--- src/rtl/vowel_ram_ctrl_if.sv ---
// Character stream plus vowel RAM port bundle for vowel_ram_ctrl.
// slave: char_valid/char_in/char_last/ram_r_data in; char_ready/ram_addr/ram_w_en/ram_w_data out.
interface vowel_ram_ctrl_if;
    logic       char_valid;
    logic [7:0] char_in;
    logic       char_last;
    logic       char_ready;
    logic [5:0] ram_addr;
    logic       ram_w_en;
    logic [7:0] ram_w_data;
    logic [7:0] ram_r_data;

    modport master (
        output char_valid, char_in, char_last, ram_r_data,
        input  char_ready, ram_addr, ram_w_en, ram_w_data
    );

    modport slave (
        input  char_valid, char_in, char_last, ram_r_data,
        output char_ready, ram_addr, ram_w_en, ram_w_data
    );
endinterface

--- src/rtl/vowel_ram_ctrl.sv ---
// Loads a password into a 64x8 RAM, then scans it back counting vowels.
// Ports: clock, reset_n (async low), bus (char stream + RAM), busy, done,
// length, vowel_count, overflow, pass (length/vowel/overflow criteria).
module vowel_ram_ctrl #(
    parameter int unsigned MIN_LEN    = 8,
    parameter int unsigned MIN_VOWELS = 2
) (
    input  logic              clock,
    input  logic              reset_n,
    vowel_ram_ctrl_if.slave   bus,
    output logic              busy,
    output logic              done,
    output logic [6:0]        length,
    output logic [6:0]        vowel_count,
    output logic              overflow,
    output logic              pass
);

    localparam logic [6:0] MinLenW = 7'(MIN_LEN);
    localparam logic [6:0] MinVowW = 7'(MIN_VOWELS);
    localparam logic [6:0] Depth   = 7'd64;

    typedef enum logic [1:0] {
        IDLE,
        LOAD,
        SCAN,
        DONE
    } state_e;

    state_e     state_q;
    logic [6:0] len_q;
    logic [6:0] vc_q;
    logic [6:0] vc_d;
    logic [5:0] scan_q;
    logic       ovf_q;
    logic       pass_q;
    logic       pass_d;
    logic       done_q;

    logic       xfer;
    logic       can_write;
    logic       is_vowel;
    logic       scan_last;
    logic [5:0] wr_addr;

    assign bus.char_ready = (state_q != SCAN);
    assign xfer           = bus.char_valid & bus.char_ready;

    // A new password always starts at address 0, even though length
    // still shows the previous result while sitting in DONE.
    always_comb begin
        wr_addr   = 6'd0;
        can_write = 1'b0;
        unique case (state_q)
            IDLE, DONE: begin
                wr_addr   = 6'd0;
                can_write = 1'b1;
            end
            LOAD: begin
                wr_addr   = (len_q >= Depth) ? 6'd63 : len_q[5:0];
                can_write = (len_q < Depth);
            end
            default: begin
                wr_addr   = 6'd0;
                can_write = 1'b0;
            end
        endcase
    end

    // Write strobe follows the handshake combinationally; gated by
    // reset so nothing is written while the block is held.
    assign bus.ram_w_en   = reset_n & xfer & can_write;
    assign bus.ram_w_data = bus.ram_w_en ? bus.char_in : 8'h00;
    assign bus.ram_addr   = (state_q == SCAN) ? scan_q : wr_addr;

    always_comb begin
        unique case (bus.ram_r_data)
            8'h61, 8'h65, 8'h69, 8'h6F, 8'h75,
            8'h41, 8'h45, 8'h49, 8'h4F, 8'h55: is_vowel = 1'b1;
            default:                           is_vowel = 1'b0;
        endcase
    end

    // Termination compares the 6-bit address against the 7-bit length
    // so a full 64-entry scan ends without the address wrapping.
    assign scan_last = (({1'b0, scan_q} + 7'd1) == len_q);
    assign vc_d      = vc_q + {6'd0, is_vowel};
    assign pass_d    = (len_q >= MinLenW) && (vc_d >= MinVowW) && !ovf_q;

    always_ff @(posedge clock or negedge reset_n) begin
        if (!reset_n) begin
            state_q <= IDLE;
            len_q   <= 7'd0;
            vc_q    <= 7'd0;
            scan_q  <= 6'd0;
            ovf_q   <= 1'b0;
            pass_q  <= 1'b0;
            done_q  <= 1'b0;
        end else begin
            done_q <= 1'b0;
            unique case (state_q)
                IDLE, DONE: begin
                    if (xfer) begin
                        len_q   <= 7'd1;
                        vc_q    <= 7'd0;
                        ovf_q   <= 1'b0;
                        pass_q  <= 1'b0;
                        scan_q  <= 6'd0;
                        state_q <= bus.char_last ? SCAN : LOAD;
                    end
                end
                LOAD: begin
                    if (xfer) begin
                        if (len_q < Depth) begin
                            len_q <= len_q + 7'd1;
                        end else begin
                            ovf_q <= 1'b1;
                        end
                        if (bus.char_last) begin
                            scan_q  <= 6'd0;
                            state_q <= SCAN;
                        end
                    end
                end
                SCAN: begin
                    vc_q <= vc_d;
                    if (scan_last) begin
                        state_q <= DONE;
                        done_q  <= 1'b1;
                        pass_q  <= pass_d;
                    end else begin
                        scan_q <= scan_q + 6'd1;
                    end
                end
                default: state_q <= IDLE;
            endcase
        end
    end

    assign busy        = (state_q == LOAD) || (state_q == SCAN);
    assign done        = done_q;
    assign length      = len_q;
    assign vowel_count = vc_q;
    assign overflow    = ovf_q;
    assign pass        = pass_q;

endmodule

--- src/flat_wrapper.sv ---
// flat-port wrapper written by rule: the top's interface ports become plain ports
module vowel_ram_ctrl_flat 
#(
    parameter int unsigned MIN_LEN    = 8,
    parameter int unsigned MIN_VOWELS = 2
)
  (clock, reset_n, busy, done, length, vowel_count, overflow, pass, bus_char_valid, bus_char_in, bus_char_last, bus_ram_r_data, bus_char_ready, bus_ram_addr, bus_ram_w_en, bus_ram_w_data);
  vowel_ram_ctrl_if bus_i ();
  input  logic clock;
  input  logic reset_n;
  output logic busy;
  output logic done;
  output logic [6:0] length;
  output logic [6:0] vowel_count;
  output logic overflow;
  output logic pass;
  input wire logic [$bits(bus_i.char_valid)-1:0] bus_char_valid;
  input wire logic [$bits(bus_i.char_in)-1:0] bus_char_in;
  input wire logic [$bits(bus_i.char_last)-1:0] bus_char_last;
  input wire logic [$bits(bus_i.ram_r_data)-1:0] bus_ram_r_data;
  output wire logic [$bits(bus_i.char_ready)-1:0] bus_char_ready;
  output wire logic [$bits(bus_i.ram_addr)-1:0] bus_ram_addr;
  output wire logic [$bits(bus_i.ram_w_en)-1:0] bus_ram_w_en;
  output wire logic [$bits(bus_i.ram_w_data)-1:0] bus_ram_w_data;
  assign bus_i.char_valid = bus_char_valid;
  assign bus_i.char_in = bus_char_in;
  assign bus_i.char_last = bus_char_last;
  assign bus_i.ram_r_data = bus_ram_r_data;
  assign bus_char_ready = bus_i.char_ready;
  assign bus_ram_addr = bus_i.ram_addr;
  assign bus_ram_w_en = bus_i.ram_w_en;
  assign bus_ram_w_data = bus_i.ram_w_data;
  vowel_ram_ctrl #(.MIN_LEN(MIN_LEN), .MIN_VOWELS(MIN_VOWELS)) u_core (.clock(clock), .reset_n(reset_n), .bus(bus_i), .busy(busy), .done(done), .length(length), .vowel_count(vowel_count), .overflow(overflow), .pass(pass));
endmodule
--- config.mk ---
export PLATFORM = ihp-sg13g2
export DESIGN_NAME = vowel_ram_ctrl_flat
export DESIGN_NICKNAME = d
export VERILOG_FILES = /design/src/rtl/vowel_ram_ctrl_if.sv /design/src/rtl/vowel_ram_ctrl.sv /design/src/flat_wrapper.sv
export SDC_FILE = /design/constraint.sdc
export NUM_CORES = 1
export LEC_CHECK = 0
export BUFFER_PORTS_ARGS = -buffer_cell sg13g2_buf_2
export CAP_MARGIN = 5
export CORE_MARGIN = 20
export CORE_UTILIZATION = 55
export CTS_BUF_LIST = sg13g2_buf_8
export DETAILED_ROUTE_END_ITERATION = 8
export PLACE_DENSITY_LB_ADDON = 0.2
export RECOVER_POWER = 25
export SLEW_MARGIN = 20
export SYNTH_ARGS = -nofsm -noshare
export SYNTH_HDL_FRONTEND = slang
export SYNTH_SLANG_ARGS = --single-unit
export TNS_END_PERCENT = 5
--- constraint.sdc ---
create_clock -name clock -period 1.4 [get_ports clock]
set_input_delay 0 -clock clock [delete_from_list [all_inputs] [get_ports clock]]
set_output_delay 0 -clock clock [all_outputs]
set_load 0.05 [all_outputs]
==> impl_metrics.env, run 1 <==
export IMPL_status="completed"
export IMPL_dp_cells=270
export IMPL_slew_viol_final=0
export IMPL_p_per_area_mw_per_mm2=804
export IMPL_cts_tree="done"
export IMPL_clock_root_buffer="buf_8"
export IMPL_r2r_cells=7
export IMPL_rows=19
export IMPL_p_leak_uw=0.121
export IMPL_drv_cap=0
export IMPL_place_area_mm2=0.00356
export IMPL_routed_wl_mm=6.70
export IMPL_first_pass_iters=4
export IMPL_clk_transition_reported_paths_ns=0.03
export IMPL_crit_arrival_ns=1.33
export IMPL_period_minus_slack_ns=1.31
export IMPL_peakVddDrop_mv=7.42
export IMPL_whs_endpoint="u_core.state_q[1]"
export IMPL_dieArea_mm2=0.0133
export IMPL_max_stage_delay_ns=0.25
export IMPL_ys_flop_type="dfrbpq_1"
export IMPL_grt_max_degree=9
export IMPL_end_kind="flop"
export IMPL_ys_ff_latch=25
export IMPL_layout_nets=297
export IMPL_grt_overflow=0
export IMPL_cp_cell_sequence="and3_2 > nand4_1 > a22oi_1 > and4_2 > buf_4 > nand2_2 > a22oi_1"
export IMPL_hold_path_class="primary input to flop"
export IMPL_fp_coreArea_mm2=0.00538
export IMPL_num_vias=1662
export IMPL_min_delay_start="bus_char_last"
export IMPL_synthTopCellsByArea="dfrbpq_1, o21ai_1, nand2_1, and2_1, nand2b_1"
export IMPL_cpMaxStageDelayCell="and4_2"
export IMPL_grt_usage=0.0688
export IMPL_synth_top_area_share=0.394
export IMPL_grt_pass1_wl_mm=10.3
export IMPL_ys_seq_area_frac=0.394
export IMPL_hold_viol=0
export IMPL_final_common_cell="buf_2"
export IMPL_worst_pin_slew_ns=0.244
export IMPL_synth_top_area_cell="dfrbpq_1"
export IMPL_clk_latency_ns=0.15
export IMPL_crit_top_cell="a22oi_1"
export IMPL_antenna_left=0
export IMPL_place_gp_congestion=0.511
export IMPL_die_x_um=115
export IMPL_cts_setup_buffers=0
export IMPL_timing_fmax_mhz=763
export IMPL_drtIter0Drc=92
export IMPL_r2r_slack_ns=0.09
export IMPL_comb_power_share=0.421
export IMPL_via_per_inst=5.98
export IMPL_area_growth_syn_to_layout_pct=18.7
export IMPL_dp_hpwl_mm=5.24
export IMPL_fin_worst_skew_ns=0.00289
export IMPL_wl_per_cell_um=24.1
export IMPL_power_internal_uw=1870
export IMPL_rsz0062_at_grt="no"
export IMPL_clockBufferDepth=2
export IMPL_slew_limit_headroom=0.903
export IMPL_whs_path_depth=3
export IMPL_start_util=0.579
export IMPL_cp_start_kind="flop"
export IMPL_yosys_warnings=1
export IMPL_drc=0
export IMPL_final_cells=278
export IMPL_mostFrequentLayoutCells="buf_2, o21ai_1, nand2_1, dfrbpq_1, buf_1"
export IMPL_synthesis_area_mm2=0.00311
export IMPL_antenna_cells=0
export IMPL_fin_tns_setup_ns=0
export IMPL_dieHeight_um=115
export IMPL_swShare=0.371
export IMPL_nWellTaps=0
export IMPL_clockPowerShare=0.153
export IMPL_setup_violations=0
export IMPL_numPortBuffers=52
export IMPL_switchingPower_uw=1100
export IMPL_min_period_over_period=0.936
export IMPL_crit_reg2reg_capture="u_core.scan_q[0]"
export IMPL_postLayoutCellArea_mm2=0.00369
export IMPL_antenna_found_initial=0
export IMPL_cts_inserted_buffers=5
export IMPL_fin_hold_ws_ns=0.0618
export IMPL_synth_area_per_cell_um2=14.9
export IMPL_grt_pass1_vias=1540
export IMPL_drv_fanout=0
export IMPL_cts_sinks=25
export IMPL_ys_types=33
export IMPL_reg2reg_from="u_core.scan_q[2]"
export IMPL_drive_gt1_frac=0.216
export IMPL_h_tree_depth=2
export IMPL_io_pins=54
export IMPL_synth_fp_nets=229
export IMPL_seqPwrFrac=0.426
export IMPL_crit_path_max_fanout=8
export IMPL_cp_data_required_time_ns=1.42
export IMPL_crit_type="flop to flop"
export IMPL_synthCells=209
[logic make-up after synthesis]
kind of cell | count (synthesis) | synth area share
simple gates | 105 | 0.317
compound gates | 47 | 0.150
flops | 25 | 0.394
buf+inv | 17 | 0.0659
xor+xnor | 12 | 0.0560
mux | 3 | 0.0175
[power groups by stage]
stage | Combinational, uW | Clock (uW) | Sequential, uW
floorplan | 914 | 0 | 1360
global placement | 1220 | 0 | 1270
detailed placement | 1240 | 0 | 1270
CTS | 1250 | 460 | 1260
global route | 1360 | 486 | 1270
finish | 1250 | 454 | 1260
[worst max path at each step]
stage,start,endpoint,slack [ns],cells past startpoint
after floorplan,u_core.length[1],u_core.scan_q[1],0.1,8
after CTS,u_core.scan_q[0],u_core.scan_q[3],0.05,7
final,u_core.scan_q[2],u_core.scan_q[0],0.09,7
after global placement,u_core.scan_q[0],u_core.scan_q[0],0.09,7
after global routing,u_core.scan_q[2],u_core.scan_q[1],0.003,7
after detailed placement,u_core.scan_q[0],u_core.scan_q[3],0.06,7
[metal layers]
layer	part of all wire	GRT usage	up-vias	wire [um]
Metal5	0	0	-	0
Metal4	0.025	0	0	165
Metal3	0.37	0.0866	36	2470
Metal1	-	-	884	-
Metal2	0.61	0.205	742	4060
[flip-flops by register name (all words and copies together), names as in the netlist]
name                count
u_core.length           7
u_core.state_q          2
u_core.vowel_count      7
u_core.pass             1
u_core.overflow         1
u_core.done             1
u_core.scan_q           6
[synthesized netlist by cell type (2+ instances only)]
master    instances
nand3b_1          2
buf_1             5
buf_2             2
or4_1             5
dfrbpq_1         25
xnor2_1           5
and3_1            8
mux2_1            3
nand3_1           8
nand4_1           4
nor2_1           10
and2_1           15
nand2_1          24
a22oi_1           7
xor2_1            7
a21oi_1           6
nor4_1            3
nand2b_1         13
buf_8             3
a21o_1            5
inv_1             5
nor2b_1           7
o21ai_1          27
[stage by stage]
stage	total power (uW)	worst slack (ns)	util
2_1_floorplan	2280	0.0981	-
3_3_place_gp	2490	0.0945	0.662
3_5_place_dp	2510	0.0609	0.662
4_1_cts	2970	0.0480	0.687
5_1_grt	3120	0.00292	0.687
6_report	2970	0.0894	0.687
[worst max-delay path: cells and delay by family, from the launching register on]
family | cells | cell delay (ns)
flops | 1 | 0.23
simple gates | 4 | 0.63
compound gates | 2 | 0.18
buf+inv | 1 | 0.14
[cell type report]
class | count | area, um2
clock buffer | 5 | 118
clock inverter | 3 | 16.3
fill | 303 | 1680
inverter | 6 | 34.5
multi-input combinational | 167 | 1680
sequential | 25 | 1230
timing repair buffer | 72 | 617
[repair_timing]
item                       4_1_cts  5_1_grt
resized for setup                0        2
hold buffers                     0        0
setup endpoints to repair        0        5
Note: power is estimated with default switching activity, not from simulation.
==> run 2: changes to the inputs <==
--- a/config.mk
+++ b/config.mk
@@ -8,8 +8,9 @@
 export BUFFER_PORTS_ARGS = -buffer_cell sg13g2_buf_2
 export CAP_MARGIN = 5
 export CORE_MARGIN = 20
-export CORE_UTILIZATION = 55
+export CORE_UTILIZATION = 32
 export CTS_BUF_LIST = sg13g2_buf_8
+export CTS_CLUSTER_SIZE = 7
 export DETAILED_ROUTE_END_ITERATION = 8
 export PLACE_DENSITY_LB_ADDON = 0.2
 export RECOVER_POWER = 25
==> run 2 against run 1 <==
Compared with the run above: total power rose by 1.9%; non-clock buffer count rose by 3; utilization fell by 29 points; global-route usage fell by 1.9 points.
==> impl_metrics.env, run 2 (synthesized netlist as in run 1, its figures left out) <==
export IMPL_total_power_uw=3030
export IMPL_hold_viol=0
export IMPL_crit_path_max_fanout=7
export IMPL_mostFrequentLayoutCells="buf_2, o21ai_1, buf_1"
export IMPL_cp_start_kind="flop"
export IMPL_end_kind="flop"
export IMPL_min_period_over_period=0.918
export IMPL_fp_coreArea_mm2=0.00930
export IMPL_die_x_um=139
export IMPL_numPortBuffers=52
export IMPL_rows=25
export IMPL_min_delay_start="bus_char_last"
export IMPL_cts_tree="done"
export IMPL_clock_root_buffer="buf_8"
export IMPL_crit_type="flop to flop"
export IMPL_p_per_area_mw_per_mm2=813
export IMPL_grt_pass1_wl_mm=10.7
export IMPL_max_stage_delay_ns=0.27
export IMPL_grt_max_degree=9
export IMPL_crit_reg2reg_capture="u_core.scan_q[1]"
export IMPL_path_buf_inv=1
export IMPL_slew_limit_headroom=0.900
export IMPL_first_pass_iters=4
export IMPL_period_minus_slack_ns=1.29
export IMPL_grt_overflow=0
export IMPL_final_common_cell="buf_2"
export IMPL_drc=0
export IMPL_antenna_found_initial=0
export IMPL_clk_latency_ns=0.15
export IMPL_drv_fanout=0
export IMPL_layout_nets=300
export IMPL_clockBufferDepth=2
export IMPL_routed_wl_mm=7.03
export IMPL_cts_resized=0
export IMPL_h_tree_depth=2
export IMPL_fillCellCount=627
export IMPL_setup_violations=0
export IMPL_place_gp_congestion=0.526
export IMPL_cts_sinks=25
export IMPL_cpMaxStageDelayCell="and4_2"
export IMPL_start_util=0.335
export IMPL_whs_endpoint="u_core.state_q[1]"
export IMPL_grt_usage=0.0495
export IMPL_grt_pass1_vias=1692
export IMPL_rsz0062_at_grt="no"
export IMPL_fin_tns_setup_ns=0
export IMPL_postCtsHoldBufs=0
export IMPL_timing_fmax_mhz=778
export IMPL_dieHeight_um=139
export IMPL_cts_setup_buffers=0
export IMPL_drv_cap=0
export IMPL_wl_per_cell_um=25.0
export IMPL_whs_path_depth=3
export IMPL_antenna_cells=0
export IMPL_crit_arrival_ns=1.31
export IMPL_worst_pin_slew_ns=0.250
export IMPL_antenna_left=0
export IMPL_cp_cell_sequence="and3_2 > nand4_1 > a22oi_1 > and4_2 > buf_8 > nor4_1 > nand3b_1"
export IMPL_drive_gt1_frac=0.210
export IMPL_r2r_cells=7
export IMPL_p_leak_uw=0.360
export IMPL_nWellTaps=0
export IMPL_clk_transition_reported_paths_ns=0.03
export IMPL_r2r_slack_ns=0.11
export IMPL_io_pins=54
export IMPL_peakVddDrop_mv=8.12
export IMPL_cp_top_family="simple AND/OR/NAND/NOR gates"
export IMPL_cts_inserted_buffers=5
export IMPL_dieArea_mm2=0.0192
export IMPL_status="completed"
export IMPL_cp_data_required_time_ns=1.42
export IMPL_fin_worst_skew_ns=0.00185
export IMPL_via_per_inst=5.86
export IMPL_dp_hpwl_mm=5.57
export IMPL_num_vias=1647
export IMPL_hold_path_class="primary input to flop"
export IMPL_reg2reg_from="u_core.scan_q[1]"
export IMPL_drtIter0Drc=76
export IMPL_area_growth_syn_to_layout_pct=19.7
export IMPL_slew_viol_final=0
-- run 2: changes by cell type in the layout (fill, tap and decap cells not counted) --
cell,delta
buf_8,+1
buf_4,-1
dfrbpq_1,+1
buf_1,+3
dfrbpq_2,-1
-- run 2: layer usage --
layer	vias to the layer above	wire [um]	global-route usage
Metal2	746	3800	0.119
Metal5	-	0	0
Metal1	889	-	-
Metal3	12	3200	0.0832
Metal4	0	28	0
-- run 2: worst reg2reg max path: stages (launching register included) --
cell and delay (ns):
dfrbpq_1 0.22, and3_2 0.19, nand4_1 0.12, a22oi_1 0.11, and4_2 0.27, buf_8 0.11, nor4_1 0.04, nand3b_1 0.10
-- run 2: report_power, final --
group | internal [uW] | switching [uW]
registers | 1160 | 82.1
clock network | 271 | 194
logic | 471 | 849
total | 1900 | 1120
-- run 2: worst max-delay path by stage --
stage | startpoint | endpoint | slack [ns] | cells past startpoint
after global routing | u_core.state_q[0] | bus_ram_addr[3] | 0.0004 | 6
after global placement | u_core.scan_q[1] | u_core.scan_q[1] | 0.14 | 7
after CTS | u_core.state_q[0] | bus_ram_addr[3] | 0.11 | 6
after detailed placement | u_core.scan_q[1] | u_core.scan_q[1] | 0.12 | 7
after floorplan | u_core.length[1] | u_core.scan_q[1] | 0.1 | 8
final | u_core.scan_q[1] | u_core.scan_q[1] | 0.11 | 7
-- run 2: final cells by class --
| class | instances | area [um2] | area share |
|---|---|---|---|
| multi-input cells | 167 | 1680 | 0.452 |
| flip-flops and latches | 25 | 1220 | 0.329 |
| repair buffers | 75 | 648 | 0.174 |
| clock buffers | 5 | 118 | 0.0317 |
| inverters | 6 | 34.5 | 0.00926 |
| clock inverters | 3 | 16.3 | 0.00439 |
-- run 2: stage by stage --
stage           util  cells  worst slack (ns)  area, um2  hold slack [ns]
2_1_floorplan      -    209            0.0981       3110           0.0970
3_3_place_gp   0.387    273             0.137       3600            0.220
3_5_place_dp   0.387    273             0.121       3600            0.219
4_1_cts        0.401    281             0.108       3730           0.0592
5_1_grt        0.400    281          0.000391       3720           0.0710
6_report       0.400    281             0.115       3720           0.0653
